## src/rtl/adc_decimator.sv

```systemverilog
// Boxcar decimator for SAR ADC results: edge-detects conversions, averages
// 2**LOG2_AVG samples and streams the averages out through a small FIFO.
module adc_decimator #(
  parameter int unsigned RESOLUTION = 8,
  parameter int unsigned LOG2_AVG   = 2,
  parameter int unsigned FIFO_DEPTH = 4
) (
  input  logic                          clk_i,
  input  logic                          rst_ni,
  input  logic                          en_i,
  input  logic                          clear_i,
  input  logic                          adc_rdy_i,
  input  logic [RESOLUTION-1:0]         adc_result_i,
  output logic                          out_valid_o,
  input  logic                          out_ready_i,
  output logic [RESOLUTION-1:0]         out_data_o,
  output logic [$clog2(FIFO_DEPTH):0]   fifo_level_o,
  output logic                          overflow_o
);

  localparam int unsigned ACC_W = RESOLUTION + LOG2_AVG;
  localparam int unsigned CNT_W = (LOG2_AVG > 0) ? LOG2_AVG : 1;
  localparam int unsigned PTR_W = (FIFO_DEPTH > 1) ? $clog2(FIFO_DEPTH) : 1;
  localparam int unsigned LVL_W = $clog2(FIFO_DEPTH) + 1;
  localparam logic [CNT_W-1:0] CNT_LAST = CNT_W'((1 << LOG2_AVG) - 1);

  typedef enum logic {
    ST_IDLE,
    ST_ACCUM
  } state_e;

  state_e              r_state, w_state_d;
  logic                r_rdy_prev;
  logic [ACC_W-1:0]    r_acc, w_acc_d, w_sum;
  logic [CNT_W-1:0]    r_cnt, w_cnt_d;
  logic                w_evt, w_push_req;
  logic [RESOLUTION-1:0] w_word;

  logic [RESOLUTION-1:0] r_mem [FIFO_DEPTH];
  logic [PTR_W-1:0]    r_wr_ptr, r_rd_ptr, w_rd_ptr_d;
  logic [LVL_W-1:0]    r_level, w_level_after_pop, w_level_d;
  logic                r_valid, r_ovf;
  logic [RESOLUTION-1:0] r_data, w_head_d;
  logic                w_full, w_pop, w_push, w_drop;

  // A level already high when en_i rises never counts as a sample
  assign w_evt  = adc_rdy_i & ~r_rdy_prev & en_i;
  assign w_sum  = r_acc + ACC_W'(adc_result_i);
  assign w_word = RESOLUTION'(w_sum >> LOG2_AVG);

  always_ff @(posedge clk_i or negedge rst_ni) begin
    if (!rst_ni) begin
      r_state    <= ST_IDLE;
      r_rdy_prev <= 1'b0;
      r_acc      <= '0;
      r_cnt      <= '0;
    end else begin
      r_state    <= w_state_d;
      r_rdy_prev <= adc_rdy_i;
      r_acc      <= w_acc_d;
      r_cnt      <= w_cnt_d;
    end
  end

  // Window sequencing; leaving ACCUM discards any partial window
  always_comb begin
    w_state_d  = r_state;
    w_acc_d    = r_acc;
    w_cnt_d    = r_cnt;
    w_push_req = 1'b0;
    case (r_state)
      ST_IDLE: begin
        w_acc_d = '0;
        w_cnt_d = '0;
        if (en_i) w_state_d = ST_ACCUM;
      end
      ST_ACCUM: begin
        if (!en_i) begin
          w_state_d = ST_IDLE;
          w_acc_d   = '0;
          w_cnt_d   = '0;
        end
      end
      default: w_state_d = ST_IDLE;
    endcase
    if (w_evt) begin
      if (r_cnt == CNT_LAST) begin
        w_push_req = 1'b1;
        w_acc_d    = '0;
        w_cnt_d    = '0;
      end else begin
        w_acc_d = w_sum;
        w_cnt_d = r_cnt + CNT_W'(1);
      end
    end
    if (clear_i) begin
      w_acc_d    = '0;
      w_cnt_d    = '0;
      w_push_req = 1'b0;
    end
  end

  // A pop frees the slot, so a push into a full FIFO is accepted alongside it
  assign w_full            = (r_level == LVL_W'(FIFO_DEPTH));
  assign w_pop             = r_valid & out_ready_i & ~clear_i;
  assign w_push            = w_push_req & (~w_full | w_pop);
  assign w_drop            = w_push_req & w_full & ~w_pop;
  assign w_level_after_pop = r_level - LVL_W'(w_pop);
  assign w_level_d         = w_level_after_pop + LVL_W'(w_push);
  assign w_rd_ptr_d        = r_rd_ptr + PTR_W'(w_pop);

  // Next head word: bypass the incoming word when it lands in an empty FIFO
  always_comb begin
    w_head_d = '0;
    if (w_level_d != '0) begin
      if (w_push && (w_level_after_pop == '0)) w_head_d = w_word;
      else                                     w_head_d = r_mem[w_rd_ptr_d];
    end
  end

  always_ff @(posedge clk_i) begin
    if (w_push) r_mem[r_wr_ptr] <= w_word;
  end

  always_ff @(posedge clk_i or negedge rst_ni) begin
    if (!rst_ni) begin
      r_wr_ptr <= '0;
      r_rd_ptr <= '0;
      r_level  <= '0;
      r_valid  <= 1'b0;
      r_data   <= '0;
      r_ovf    <= 1'b0;
    end else if (clear_i) begin
      r_wr_ptr <= '0;
      r_rd_ptr <= '0;
      r_level  <= '0;
      r_valid  <= 1'b0;
      r_data   <= '0;
      r_ovf    <= 1'b0;
    end else begin
      r_wr_ptr <= r_wr_ptr + PTR_W'(w_push);
      r_rd_ptr <= w_rd_ptr_d;
      r_level  <= w_level_d;
      r_valid  <= (w_level_d != '0);
      r_data   <= w_head_d;
      if (w_drop) r_ovf <= 1'b1;
    end
  end

  assign out_valid_o  = r_valid;
  assign out_data_o   = r_data;
  assign fifo_level_o = r_level;
  assign overflow_o   = r_ovf;

endmodule

```

## config.mk

```make
export PLATFORM = ihp-sg13g2
export DESIGN_NAME = adc_decimator
export DESIGN_NICKNAME = d
export VERILOG_FILES = /design/src/rtl/adc_decimator.sv
export SDC_FILE = /design/constraint.sdc
export NUM_CORES = 1
export LEC_CHECK = 0
export ABC_AREA = 1
export BUFFER_PORTS_ARGS = -buffer_cell sg13g2_buf_4
export CORE_MARGIN = 18
export CORE_UTILIZATION = 60
export CTS_BUF_LIST = sg13g2_buf_8
export DETAILED_ROUTE_END_ITERATION = 8
export PLACE_DENSITY = 0.83
export SLEW_MARGIN = 10
export SYNTH_ARGS = -nofsm -noshare
export SYNTH_HDL_FRONTEND = slang
export SYNTH_SLANG_ARGS = --single-unit
```

## constraint.sdc

```tcl
create_clock -name clk_i -period 1.89 [get_ports clk_i]
set_input_delay 0.378 -clock clk_i [delete_from_list [all_inputs] [get_ports clk_i]]
set_output_delay 0.378 -clock clk_i [all_outputs]
set_load 0.01 [all_outputs]
```

# Yosys cells after proc, flatten, opt, wreduce, memory -nomap -nowiden
# Memories as Yosys holds them, arrays and structs flattened.
# Index checks and enable logic that the tools add are counted.
# op_classes
div,0
shifts,0
mux,25
bitwise_logic,13
magnitude_cmp,0
eq_ne,3
reduce_logical,4
n_addsub,6
multipliers,0
# ops
operator,count
10-bit two-way mux,4
8-bit two-way mux,3
10-bit one-hot mux with 2 select lines,1
2-bit two-way mux,6
10-bit by 8-bit adder with 10-bit output,1
1-bit two-way mux,9
1-bit AND,7
1-bit NOT,5
2-bit by 1-bit adder with 2-bit output,2
"4-bit by 3-bit inequality test with 1-bit output, second input constant",1
2-bit one-hot mux with 2 select lines,1
3-bit by 1-bit adder with 3-bit output,1
"3-bit equality test, second input constant",1
3-bit zero test,1
3-bit two-way mux,1
3-bit nonzero test,1
3-bit by 1-bit subtractor with 3-bit output,1
"2-bit by 1-bit adder with 2-bit output, second input constant",1
"2-bit equality test, second input constant",1
2-bit nonzero test,1
1-bit logical AND,1
1-bit OR,1
# totals
mem_count,1
ram_bits,32
wordCells,62
mem_bits_ro,0
output_inout_bits,13
ff_bits,31
latchBits,0
# memory_table
memory,depth,width,rd,rd_clocked_by_memory_dff,write_ports,line_no,text
r_mem,4,8,1,0,1,39,logic [RESOLUTION-1:0] r_mem [FIFO_DEPTH];

# Depth between registers and ports, before layout
# Gate-level depths: netlist of run 1.
# logic_depth
ltp_word,10
depth_mapped,18
depth_no_buf,18

# Worst setup path after synthesis of run 1
# No wires, ideal clock.
# synth_path
path_kind,input port to flip-flop
startpoint,in adc_rdy_i
endpoint,"reg r_data[2], in the netlist out_data_o[2]"
path_buffers,0
t_required_ps,1751
stages,14
slack_ps,398
setup_ps,139
arrival_ps,1353
cell_sequence,nand3b_1 nor2_2 inv_2 nor3_2 nor2b_2 inv_4 nor2_2 inv_2 nor2_2 o21ai_1 a21o_1 nand2_2 inv_4 a221oi_1
# synth_via
elab_chain_cells,9
elab_cells_between_ends,11
cone_classes,1 x add/sub; 5 x mux; 3 x bitwise; 2 x reduce/logical
# synth_lines
item,line_no,text
"start, declared",12,"input logic adc_rdy_i,"
1-bit AND (*) (2 in a row),47,assign w_evt = adc_rdy_i & ~r_rdy_prev & en_i;
1-bit two-way mux (*),86,if (w_evt) begin
1-bit two-way mux (*),96,if (clear_i) begin
1-bit AND (*),106,assign w_push = w_push_req & (~w_full | w_pop);
3-bit by 1-bit adder with 3-bit output or 1-bit logical AND (tied branches),"109, 116",
3-bit nonzero test or 8-bit two-way mux (tied branches),"115, 116",
8-bit two-way mux (*),115,if (w_level_d != '0) begin
8-bit two-way mux (*),133,end else if (clear_i) begin
"end signal, assigned",145,r_data <= w_head_d;
"end, declared",43,"logic [RESOLUTION-1:0] r_data, w_head_d;"
# Mark *: on every way between the ends. The rest lies on a longest branch, timed or not.
# A chain may end at the register's enable or synchronous reset.

# Worst setup path after layout of run 1
# Ends and elaborated chain as after synthesis.

==> summary.txt, run 1 <==
Placement
  – Post-Place Cell Area: 0.00635 mm²
  – Dpl hpwl: 7170 µm
  – Port Buffers: 26
  – Post-Place Worst Slack: 85.4 ps
  – RePlAce Congestion: 0.449

Drt
  – Routed Metal2 length: 5250 µm
  – Residual DRC: 0
  – Top sig layer: Metal4
  – DRT antenna net count: 0
  – Avg WL per Cell: 21.9 µm
  – Routed vias: 2468
  – Metal4 routed WL: 377 µm
  – Post-Route WL: 9420 µm
  – Metal3 wire length: 3790 µm
  – Initial DRC Count: 169
  – Vias per Instance: 5.73
  – Drt first pass iters: 4

Layout
  – Diodes inserted: 0
  – Final core occ: 74.1%
  – Register area: 0.00309 mm²
  – Share of layout cells above drive strength 1: 20.0%
  – NumNets Final: 446
  – Finished Cell Area: 0.00675 mm²
  – Area grow syn2layout: 19.7%
  – Multi-input logic area: 0.00222 mm²
  – Fill count: 422

Timing
  – Final worst slack: 286 ps
  – Worst slew pin tran: 322 ps
  – Setup TNS: 0 ps
  – Hold slack: 252 ps
  – Max-Slew Margin vs Limit: 87.2%
  – Final period util: 84.9%
  – Final count of hold timing violations: 0
  – Final setup viols: 0
  – RSZ-0062 raised after global routing: no
  – Final slew viol count: 0
  – Setup Skew: 3.85 ps
  – Post-layout min period: 1600 ps
  – Maximum clock frequency: 623 MHz
  – Max-fanout violation count: 1

Clock tree
  – Clk root buf: buf_8
  – Sink Count: 63
  – CTS buffer count: 17
  – Maximum clock insertion buffer count: 2
  – CTS tree: built
  – # H-tree levels: 4
  – Post_cts resized: 0
  – Hold Buf Count CTS: 0
  – Setup bufs post-CTS: 0
  – Clk pin slew, worst setup/hold paths: 30 ps
  – Clock latency on the worst-skew pair: 220 ps

Critical path
  – Cell chain of the critical path: buf_4 > nand3b_1 > nor2_2 > inv_2 > nor3_2 > nor2b_2 > inv_4 > nor2_2 > inv_2 > nor2_2 > o21ai_1 > a21o_1 > nand2_2 > inv_4 > a221oi_1
  – Crit. Startpoint: adc_rdy_i
  – CP Capture Type: flop
  – Max incr delay on CP: 180 ps
  – FF-to-FF Start: r_rdy_prev$_DFF_PN0_
  – CP Class: primary input to flop
  – R2R setup slack: 330 ps
  – Worst path slowest cell: nor2b_2
  – Worst-path maximum fanout: 5
  – Crit path DAT: 1660 ps
  – Type of origin of the critical path: primary input
  – Worst EP required: 1940 ps
  – Crit-path most repeated cell: nor2_2

Die
  – Row cnt: 25
  – Die width: 133 µm
  – Ports: 27
  – Total Die Area: 0.0177 mm²
  – Starting Density: 61.9%
  – Core area: 0.00912 mm²
  – TAP cells: 0
  – Die height: 133 µm

GRT
  – GRT Overall Usage: 7.91%
  – First-pass GRT wire length: 15200 µm
  – Pin count of the biggest net entering global routing: 17
  – GRT overflow: 0
  – Vias in the first global route: 2471
  – Initial antenna violation count: 0

Synth
  – Post-synthesis cell type count: 31
  – Synth top area share: 54.7%
  – Synth area leaders: dfrbpq_1 (55%), a21oi_1 (6.9%), nor2_1 (5.7%)
  – Syn Area/Cell: 16.6 µm²
  – Syn. warnings: 1
  – Synthesis-stage register bit count: 63
  – Register area share after synthesis: 54.7%
  – Post-synthesis cell count: 339
  – Netlist Area Pre-Place: 0.00564 mm²
  – Largest area contributor in the netlist: dfrbpq_1

Outcome
  – Failing checks: fanout limit
  – Status: finished with violations

Run
  – Maxcap violations: 0

Power and ir drop
  – Power Density: 442 mW/mm²
  – Leakage: 189 nW
  – Peak supply drop: 0.00309 V

Min path
  – Worst hold start: adc_rdy_i
  – HP Class: primary input to flop
==> through the flow <==
| stage | power [mW] | cells |
|---|---|---|
| final | 2.99 | 431 |
| after global routing | 3.07 | 431 |
| after CTS | 3.00 | 431 |
| after detailed placement | 1.99 | 413 |
| after global placement | 1.99 | 413 |
| after floorplan | 1.94 | 370 |
==> kinds of logic after synthesis <==
group | count (synthesis) | share of synthesized area, %
AO/OA/AOI/OAI | 76 | 12.6
other | 1 | 0.129
XOR/XNOR | 17 | 4.37
AND/OR/NAND/NOR | 138 | 21.4
flip-flops | 63 | 54.7
multiplexers | 3 | 0.965
buffers and inverters | 41 | 5.82
==> metal layers <==
layer	vias to the layer above	global-route usage, %
Metal5	-	0
Metal3	57	11.9
Metal4	0	0.296
Metal2	1097	20.6
Metal1	1314	-
==> cell usage after synthesis <==
cell type	n
a22oi_1	1
nor3_2	3
nor2b_1	1
inv_1	23
tiehi	1
or2_1	1
nor2b_2	1
buf_2	1
nor4_2	2
inv_2	6
nand2b_1	15
nand3b_1	1
buf_1	4
mux2_1	3
nor2_2	6
nor2_1	44
inv_8	1
nor3_1	3
buf_8	3
a21oi_1	43
a221oi_1	3
nand2_2	15
nand2_1	34
a21o_1	1
and3_1	1
xor2_1	10
inv_4	3
dfrbpq_1	63
nand3_1	11
xnor2_1	7
o21ai_1	28
==> flip-flops by register name, indices dropped and copies added (netlist names) <==
name	flops
r_wr_ptr	2
r_cnt	2
out_valid_o	1
r_rdy_prev	1
out_data_o	8
r_acc	10
overflow_o	1
r_mem	32
fifo_level_o	3
r_rd_ptr	2
r_state	1
==> layout by cell type (no fill, tap or decap), types with 18 or more instances in the layout <==
cell,synthesis,routed
a21oi_1,43,43
buf_1,4,19
buf_4,0,27
buf_8,3,18
dfrbpq_1,63,63
inv_1,23,24
nand2_1,34,34
nor2_1,44,44
o21ai_1,28,28
tiehi,1,32
==> area by class of cell <==
type / instances / area share, %
multi-input combinational: 234 / 32.9
clock buffer: 17 / 5.94
inverter: 33 / 3.25
clock inverter: 1 / 0.0806
timing repair buffer: 51 / 8.73
tie: 32 / 3.44
sequential: 63 / 45.7
==> path summary, 6_finish.rpt <==
path                                           endpoint  cells after the start
worst min-delay path               r_rdy_prev$_DFF_PN0_                      1
min in group asynchronous          r_acc[8]$_DFFE_PN0P_                      1
worst max register to register  out_data_o[2]$_DFF_PN0_                     14
max in group asynchronous         out_valid_o$_DFF_PN0_                      3
worst max-delay path            out_data_o[2]$_DFF_PN0_                     15
worst min register to register    r_mem[3][4]$_DFFE_PP_                      2
==> power by group <==
part,switching (mW),internal (mW),total (mW)
logic,0.0797,0.0481,0.128
registers,0.0114,1.84,1.85
clock network,0.353,0.653,1.01
==> critical path, delay by kind of cell <==
kind                   cells  cell delay, ps
buffers and inverters      5             290
and+or+nand+nor            7             660
AOI/OAI and AO/OA          3             340
Power figures use the tool's default switching activity.
==> run 2, diff against run 1 <==
--- a/config.mk
+++ b/config.mk
@@ -8,10 +8,10 @@
 export ABC_AREA = 1
 export BUFFER_PORTS_ARGS = -buffer_cell sg13g2_buf_4
 export CORE_MARGIN = 18
-export CORE_UTILIZATION = 60
+export CORE_UTILIZATION = 54
 export CTS_BUF_LIST = sg13g2_buf_8
 export DETAILED_ROUTE_END_ITERATION = 8
-export PLACE_DENSITY = 0.83
+export PLACE_DENSITY = 0.79
 export SLEW_MARGIN = 10
 export SYNTH_ARGS = -nofsm -noshare
 export SYNTH_HDL_FRONTEND = slang
==> constraint.sdc (replaced) <==
create_clock -name clk_i -period 1.45 [get_ports clk_i]
set_input_delay 0.29 -clock clk_i [delete_from_list [all_inputs] [get_ports clk_i]]
set_output_delay 0.29 -clock clk_i [all_outputs]
set_load 0.01 [all_outputs]
==> run 2 against run 1 <==
The run ends with fanout limit, setup timing unresolved. Die area is 8.0% higher. Clock skew hardly changed. Register-to-register slack worse by 430 ps. First-iteration DRC count is 34% higher. Clock power is 32% higher. Clock-buffer cell count stayed put. Global-route usage is 0.24 points higher. Design area is 14% higher. Worst setup slack worse by 380 ps. Flip-flop and latch count stayed put. Cell count is 18% higher.
==> summary.txt, run 2 (synthesized netlist as in run 1, its figures left out) <==
Outcome
  – Status: finished with violations (unchanged)
  – Failing checks: fanout limit, setup timing (was fanout limit)

Timing
  – Maximum clock frequency: 647 MHz
  – Final setup viols: 21 (was 0)
  – Worst slew pin tran: 307 ps (was 322 ps)
  – Final count of hold timing violations: 0 (unchanged)
  – Post-layout min period: 1550 ps
  – Final period util: 107%
  – Setup Skew: 3.65 ps (was 3.85 ps)
  – Setup TNS: -819 ps (was 0 ps)
  – RSZ-0062 raised after global routing: yes (was no)
  – Max-fanout violation count: 1 (unchanged)
  – Final slew viol count: 0 (unchanged)
  – Final worst slack: -96.0 ps (was 286 ps)
  – Max-Slew Margin vs Limit: 87.7% (was 87.2%)

Layout
  – Share of layout cells above drive strength 1: 25.4% (was 20.0%)
  – NumNets Final: 523 (was 446)
  – Area grow syn2layout: 36.7% (was 19.7%)
  – Multi-input logic area: 0.00230 mm² (was 0.00222 mm²)
  – Diodes inserted: 0 (unchanged)
  – Fill count: 417 (was 422)
  – Final core occ: 77.1% (was 74.1%)
  – Register area: 0.00309 mm² (about the same)
  – Most frequent cells in the layout: buf_1 (72), dfrbpq_1 (61), nor2_1 (42) (was dfrbpq_1 (63), nor2_1 (44), a21oi_1 (43))
  – Reg with most FFs: r_mem (unchanged)
  – Max reg flops: 32 (unchanged)
  – Finished Cell Area: 0.00771 mm² (was 0.00675 mm²)
  – Most common cell after layout, fill and taps aside: buf_1 (was dfrbpq_1)

Placement
  – Dpl hpwl: 7760 µm (was 7170 µm)
  – Post-Place Cell Area: 0.00688 mm² (was 0.00635 mm²)
  – Port Buffers: 26 (unchanged)
  – RePlAce Congestion: 0.474 (was 0.449)
  – Post-Place Worst Slack: -182 ps (was 85.4 ps)

Drt
  – Routed Metal2 length: 6240 µm (was 5250 µm)
  – Residual DRC: 0 (unchanged)
  – Metal4 routed WL: 814 µm (was 377 µm)
  – Avg WL per Cell: 22.7 µm (was 21.9 µm)
  – Vias per Instance: 5.65 (was 5.73)
  – Drt first pass iters: 4 (unchanged)
  – Metal3 wire length: 4430 µm (was 3790 µm)
  – Post-Route WL: 11500 µm (was 9420 µm)
  – Routed vias: 2872 (was 2468)
  – Initial DRC Count: 227 (was 169)
  – DRT antenna net count: 0 (unchanged)

Power and ir drop
  – Leakage: 208 nW (was 189 nW)
  – Power Density: 513 mW/mm² (was 442 mW/mm²)
  – Final Power: 3.96 mW (was 2.99 mW)
  – Peak supply drop: 0.00623 V (was 0.00309 V)

GRT
  – Vias in the first global route: 2729 (was 2471)
  – Pin count of the biggest net entering global routing: 17 (unchanged)
  – GRT overflow: 0 (unchanged)
  – Initial antenna violation count: 0 (unchanged)
  – GRT Overall Usage: 8.15% (was 7.91%)
  – First-pass GRT wire length: 17300 µm (was 15200 µm)

Die
  – Ports: 27 (unchanged)
  – Core area: 0.0100 mm² (was 0.00912 mm²)
  – Die height: 138 µm (was 133 µm)
  – TAP cells: 0 (unchanged)
  – Starting Density: 56.4% (was 61.9%)
  – Die width: 138 µm (was 133 µm)
  – Total Die Area: 0.0191 mm² (was 0.0177 mm²)
  – Row cnt: 26 (was 25)

Clock tree
  – Hold Buf Count CTS: 0 (unchanged)
  – Clk root buf: buf_8 (unchanged)
  – Clock latency on the worst-skew pair: 220 ps (about the same)
  – CTS buffer count: 17 (unchanged)
  – Maximum clock insertion buffer count: 2 (unchanged)
  – Clk pin slew, worst setup/hold paths: 30 ps (about the same)
  – # H-tree levels: 4 (unchanged)
  – Sink Count: 63 (unchanged)
  – CTS tree: built (unchanged)

Critical path
  – CP Class: flop to flop (was primary input to flop)
  – Worst-path maximum fanout: 5 (unchanged)
  – Crit. Startpoint: r_rdy_prev$_DFF_PN0_ (was adc_rdy_i)
  – Reg2reg end: out_data_o[7]$_DFF_PN0_ (was out_data_o[2]$_DFF_PN0_)
  – Type of origin of the critical path: flop (was primary input)
  – Worst EP required: 1550 ps (was 1940 ps)
  – FF-to-FF Start: r_rdy_prev$_DFF_PN0_ (unchanged)
  – Crit path DAT: 1650 ps (was 1660 ps)
  – Max incr delay on CP: 170 ps (was 180 ps)
  – Worst path slowest cell: nor2b_2 (unchanged)
  – CP Capture Type: flop (unchanged)
  – Worst reg2reg path depth: 16 (was 14)
  – Worst Setup EP: out_data_o[7]$_DFF_PN0_ (was out_data_o[2]$_DFF_PN0_)
  – Buffers & Inverters on Critical Path: 6 (was 5)
  – CP top delay family: simple AND/OR/NAND/NOR gates (unchanged)
  – Cell chain of the critical path: nand3b_1 > nor2_2 > inv_2 > nor3_2 > nor2b_2 > inv_4 > nor2_2 > inv_2 > buf_1 > o21ai_1 > inv_2 > nor2_2 > nand2_2 > buf_1 > nand2_2 > a21oi_2 (was buf_4 > nand3b_1 > nor2_2 > inv_2 > nor3_2 > nor2b_2 > inv_4 > nor2_2 > inv_2 > nor2_2 > o21ai_1 > a21o_1 > nand2_2 > inv_4 > a221oi_1)
  – CP Depth: 16 (was 15)
  – R2R setup slack: -100 ps (was 330 ps)

Min path
  – HP Class: primary input to flop (unchanged)
  – Hold depth: 1 (unchanged)

Run
  – Maxcap violations: 0 (unchanged)
[run 2: cell count changes in the layout (fill, tap and decap cells not counted)]
cell	change
a21oi_1	-10
a21oi_2	+10
buf_1	+53
buf_16	+2
buf_2	+7
buf_4	+2
buf_8	+13
dfrbpq_1	-2
dfrbpq_2	+2
nand2_1	-5
nand2_2	+5
nor2_1	-2
nor2_2	+2
[run 2: routing by layer]
layer / vias to the layer above / part of all wire, % / GRT usage, %
Metal5: - / 0.25 / 0
Metal3: 122 / 38 / 11.8
Metal1: 1470 / - / -
Metal2: 1277 / 54 / 21.7
Metal4: 3 / 7.1 / 0.438
[run 2: repair_timing]
item / in CTS / in global routing
setup buffers: 15 / 21
gates resized for setup: 1 / 28
setup endpoints to repair: 7 / 41
pin swaps: 3 / 8
[run 2: layout make-up]
| type | count | share of cell area, % |
|---|---|---|
| flip-flops and latches | 63 | 40.1 |
| multi-input cells | 234 | 29.8 |
| repair buffers | 128 | 19.0 |
| clock buffers | 17 | 5.20 |
| tie cells | 32 | 3.01 |
| inverters | 33 | 2.85 |
| clock inverters | 1 | 0.0706 |
[run 2: how the worst min path moves through the flow]
stage | end | from | slack, ps
after CTS | r_rdy_prev$_DFF_PN0_ | adc_rdy_i | 150
final | r_rdy_prev$_DFF_PN0_ | adc_rdy_i | 160
after global routing | r_rdy_prev$_DFF_PN0_ | adc_rdy_i | 140
after floorplan | r_acc[1]$_DFFE_PN0P_ | r_acc[1]$_DFFE_PN0P_ | 280
after global placement | overflow_o$_DFFE_PN0P_ | overflow_o$_DFFE_PN0P_ | 280
after detailed placement | r_mem[1][6]$_DFFE_PP_ | r_mem[1][6]$_DFFE_PP_ | 290
[run 2: worst register-to-register path, delay by kind of cell, from the launching register on]
| family | cells | stage delay [ps] |
|---|---|---|
| compound gates | 2 | 140 |
| flops | 1 | 160 |
| simple gates | 8 | 750 |
| buf+inv | 6 | 350 |
[run 2: stage by stage]
| stage | hold WS [ps] | cells |
|---|---|---|
| after CTS | 151 | 488 |
| after detailed placement | 291 | 455 |
| final | 160 | 508 |
| after global routing | 138 | 508 |
| after global placement | 284 | 455 |
| after floorplan | 278 | 370 |
[run 2: report_power, final]
group | internal, mW | total (mW) | switching, mW
clock | 0.852 | 1.33 | 0.482
sequential | 2.40 | 2.42 | 0.0145
combinational | 0.0871 | 0.206 | 0.119
==> run 3, diff against run 2 <==
--- a/config.mk
+++ b/config.mk
@@ -11,6 +11,7 @@
 export CORE_UTILIZATION = 54
 export CTS_BUF_LIST = sg13g2_buf_8
 export DETAILED_ROUTE_END_ITERATION = 8
+export GPL_TIMING_DRIVEN = 0
 export PLACE_DENSITY = 0.79
 export SLEW_MARGIN = 10
 export SYNTH_ARGS = -nofsm -noshare
==> run 3 against run 2 <==
The run still ends with fanout limit, setup timing unresolved. Clock skew up 3.3 ps. Die area unchanged. Global-route usage down 0.10 points. Critical path type unchanged. Critical endpoint is now out_data_o[1]$_DFF_PN0_.
==> summary.txt, run 3 (synthesized netlist as in run 1, its figures left out) <==
Timing
  – Max-fanout violation count: 1 (unchanged)
  – Post-layout min period: 1520 ps (was 1550 ps)
  – Final worst slack: -65.8 ps (was -96.0 ps)
  – Setup Skew: 7.00 ps (was 3.65 ps)
  – Worst slew pin tran: 316 ps (was 307 ps)
  – Final setup viols: 27 (was 21)
  – Maximum clock frequency: 660 MHz (was 647 MHz)
  – Final slew viol count: 0 (unchanged)
  – Final count of hold timing violations: 0 (unchanged)
  – RSZ-0062 raised after global routing: yes (unchanged)
  – Max-Slew Margin vs Limit: 87.4% (was 87.7%)
  – Hold slack: 165 ps (was 160 ps)
  – Final period util: 105% (was 107%)

Drt
  – Post-Route WL: 11100 µm (was 11500 µm)
  – Routed vias: 2773 (was 2872)
  – Drt first pass iters: 4 (unchanged)
  – Avg WL per Cell: 22.6 µm (was 22.7 µm)
  – Residual DRC: 0 (unchanged)
  – Vias per Instance: 5.65 (about the same)
  – Initial DRC Count: 169 (was 227)
  – DRT antenna net count: 0 (unchanged)

GRT
  – GRT Overall Usage: 8.05% (was 8.15%)
  – Initial antenna violation count: 0 (unchanged)
  – Pin count of the biggest net entering global routing: 17 (unchanged)
  – GRT overflow: 0 (unchanged)
  – Vias in the first global route: 2765 (was 2729)
  – First-pass GRT wire length: 17200 µm (was 17300 µm)

Layout
  – Most common cell after layout, fill and taps aside: dfrbpq_1 (was buf_1)
  – Share of layout cells above drive strength 1: 26.1% (was 25.4%)
  – Reg with most FFs: r_mem (unchanged)
  – Diodes inserted: 0 (unchanged)
  – NumNets Final: 506 (was 523)
  – Most frequent cells in the layout: dfrbpq_1 (61), buf_1 (59), nor2_1 (42) (was buf_1 (72), dfrbpq_1 (61), nor2_1 (42))
  – Max reg flops: 32 (unchanged)
  – Finished Cell Area: 0.00746 mm² (was 0.00771 mm²)
  – Area grow syn2layout: 32.3% (was 36.7%)
  – Final core occ: 74.6% (was 77.1%)

Power and ir drop
  – Sw frac: 15.3% (was 15.6%)
  – Int Pwr: 3.34 mW (about the same)
  – Peak supply drop: 0.00812 V (was 0.00623 V)
  – Psw: 0.605 mW (was 0.616 mW)
  – Reg power frac: 61.2% (was 61.1%)
  – Leakage: 213 nW (was 208 nW)
  – Combinational Power Share: 5.3% (was 5.2%)
  – Clock power share: 33.5% (was 33.7%)
  – Power Density: 529 mW/mm² (was 513 mW/mm²)

Clock tree
  – Clk pin slew, worst setup/hold paths: 30 ps (about the same)
  – CTS tree: built (unchanged)
  – Clock latency on the worst-skew pair: 220 ps (about the same)
  – Maximum clock insertion buffer count: 2 (unchanged)
  – Clk root buf: buf_8 (unchanged)
  – Sink Count: 63 (unchanged)
  – CTS buffer count: 17 (unchanged)
  – # H-tree levels: 4 (unchanged)
  – Hold Buf Count CTS: 0 (unchanged)

Outcome
  – Status: finished with violations (unchanged)
  – Failing checks: fanout limit, setup timing (unchanged)

Critical path
  – Crit-path most repeated cell: nor2_2
  – Cell chain of the critical path: nand3b_1 > nor2_2 > inv_2 > nor3_2 > nor2b_2 > inv_4 > nor2_2 > inv_2 > nor2_2 > buf_1 > a21o_1 > nand2_2 > inv_4 > buf_1 > nor2_2 (was nand3b_1 > nor2_2 > inv_2 > nor3_2 > nor2b_2 > inv_4 > nor2_2 > inv_2 > buf_1 > o21ai_1 > inv_2 > nor2_2 > nand2_2 > buf_1 > nand2_2 > a21oi_2)
  – CP Class: flop to flop (unchanged)
  – Max incr delay on CP: 160 ps (was 170 ps)
  – Worst path slowest cell: dfrbpq_1 (was nor2b_2)
  – CP Capture Type: flop (unchanged)
  – Crit path DAT: 1620 ps (was 1650 ps)
  – Worst-path maximum fanout: 5 (unchanged)
  – Type of origin of the critical path: flop (unchanged)
  – Buffers & Inverters on Critical Path: 6 (unchanged)
  – CP top delay family: simple AND/OR/NAND/NOR gates (unchanged)
  – Worst EP required: 1560 ps (was 1550 ps)

Run
  – Maxcap violations: 0 (unchanged)

Die
  – Die height: 138 µm (unchanged)
  – Ports: 27 (unchanged)
  – Row cnt: 26 (unchanged)
  – Core area: 0.0100 mm² (unchanged)
  – Total Die Area: 0.0191 mm² (unchanged)
  – Die width: 138 µm (unchanged)
  – TAP cells: 0 (unchanged)
  – Starting Density: 56.4% (unchanged)

Placement
  – RePlAce Congestion: 0.463 (was 0.474)
  – Dpl hpwl: 7520 µm (was 7760 µm)
  – Post-Place Worst Slack: -655 ps (was -182 ps)
  – Post-Place Cell Area: 0.00634 mm² (was 0.00688 mm²)
  – Port Buffers: 25 (was 26)

Min path
  – HP Class: primary input to flop (unchanged)
-- run 3: final timing paths --
kind                                         from                       to  slack, ps  cells past startpoint
setup / recovery             r_rdy_prev$_DFF_PN0_  out_data_o[1]$_DFF_PN0_        -70                     15
hold / removal                          adc_rdy_i     r_rdy_prev$_DFF_PN0_        160                      1
setup reg to reg             r_rdy_prev$_DFF_PN0_  out_data_o[1]$_DFF_PN0_        -70                     15
hold reg to reg            overflow_o$_DFFE_PN0P_   overflow_o$_DFFE_PN0P_        290                      2
max in group asynchronous                  rst_ni   overflow_o$_DFFE_PN0P_        590                      3
min in group asynchronous                  rst_ni    r_rd_ptr[1]$_DFF_PN0_        260                      1
-- run 3: metrics by stage --
stage          std cells  setup TNS [ps]  total power, mW
2_1_floorplan        370               0             2.53
3_3_place_gp         395           -6450             2.58
3_5_place_dp         411          -19470             2.60
4_1_cts              464           -74.9             3.94
5_1_grt              491           -4990             4.06
6_report             491            -685             3.95
-- run 3: cell type report --
type                       count  area [µm²]
buffer                         8         112
fill                         449        2540
tie                           32         232
clock inverter                 1        5.44
timing repair buffer         103        1100
inverter                      33         229
multi-input combinational    234        2300
clock buffer                  17         401
sequential                    63        3090
-- run 3: repair_timing --
action | CTS | global route
pin swaps | 14 | 6
setup buffers | 36 | 41
resized for setup | 28 | 23
endpoints found under the setup margin | 39 | 48
hold endpoints to repair | 0 | 0
-- run 3: power groups by stage --
stage | logic (mW) | registers, mW | clock network, mW
after floorplan | 0.101 | 2.43 | 0
after global placement | 0.153 | 2.43 | 0
after detailed placement | 0.165 | 2.43 | 0
after CTS | 0.180 | 2.41 | 1.34
after global routing | 0.231 | 2.41 | 1.42
final | 0.211 | 2.41 | 1.32
-- run 3: per-layer routing --
metal | share of wire, % | wire length [µm] | track usage, %
Metal5 | 0 | 0 | 0
Metal4 | 4.4 | 487 | 0.219
Metal3 | 40 | 4470 | 12.1
Metal2 | 55 | 6140 | 21.0
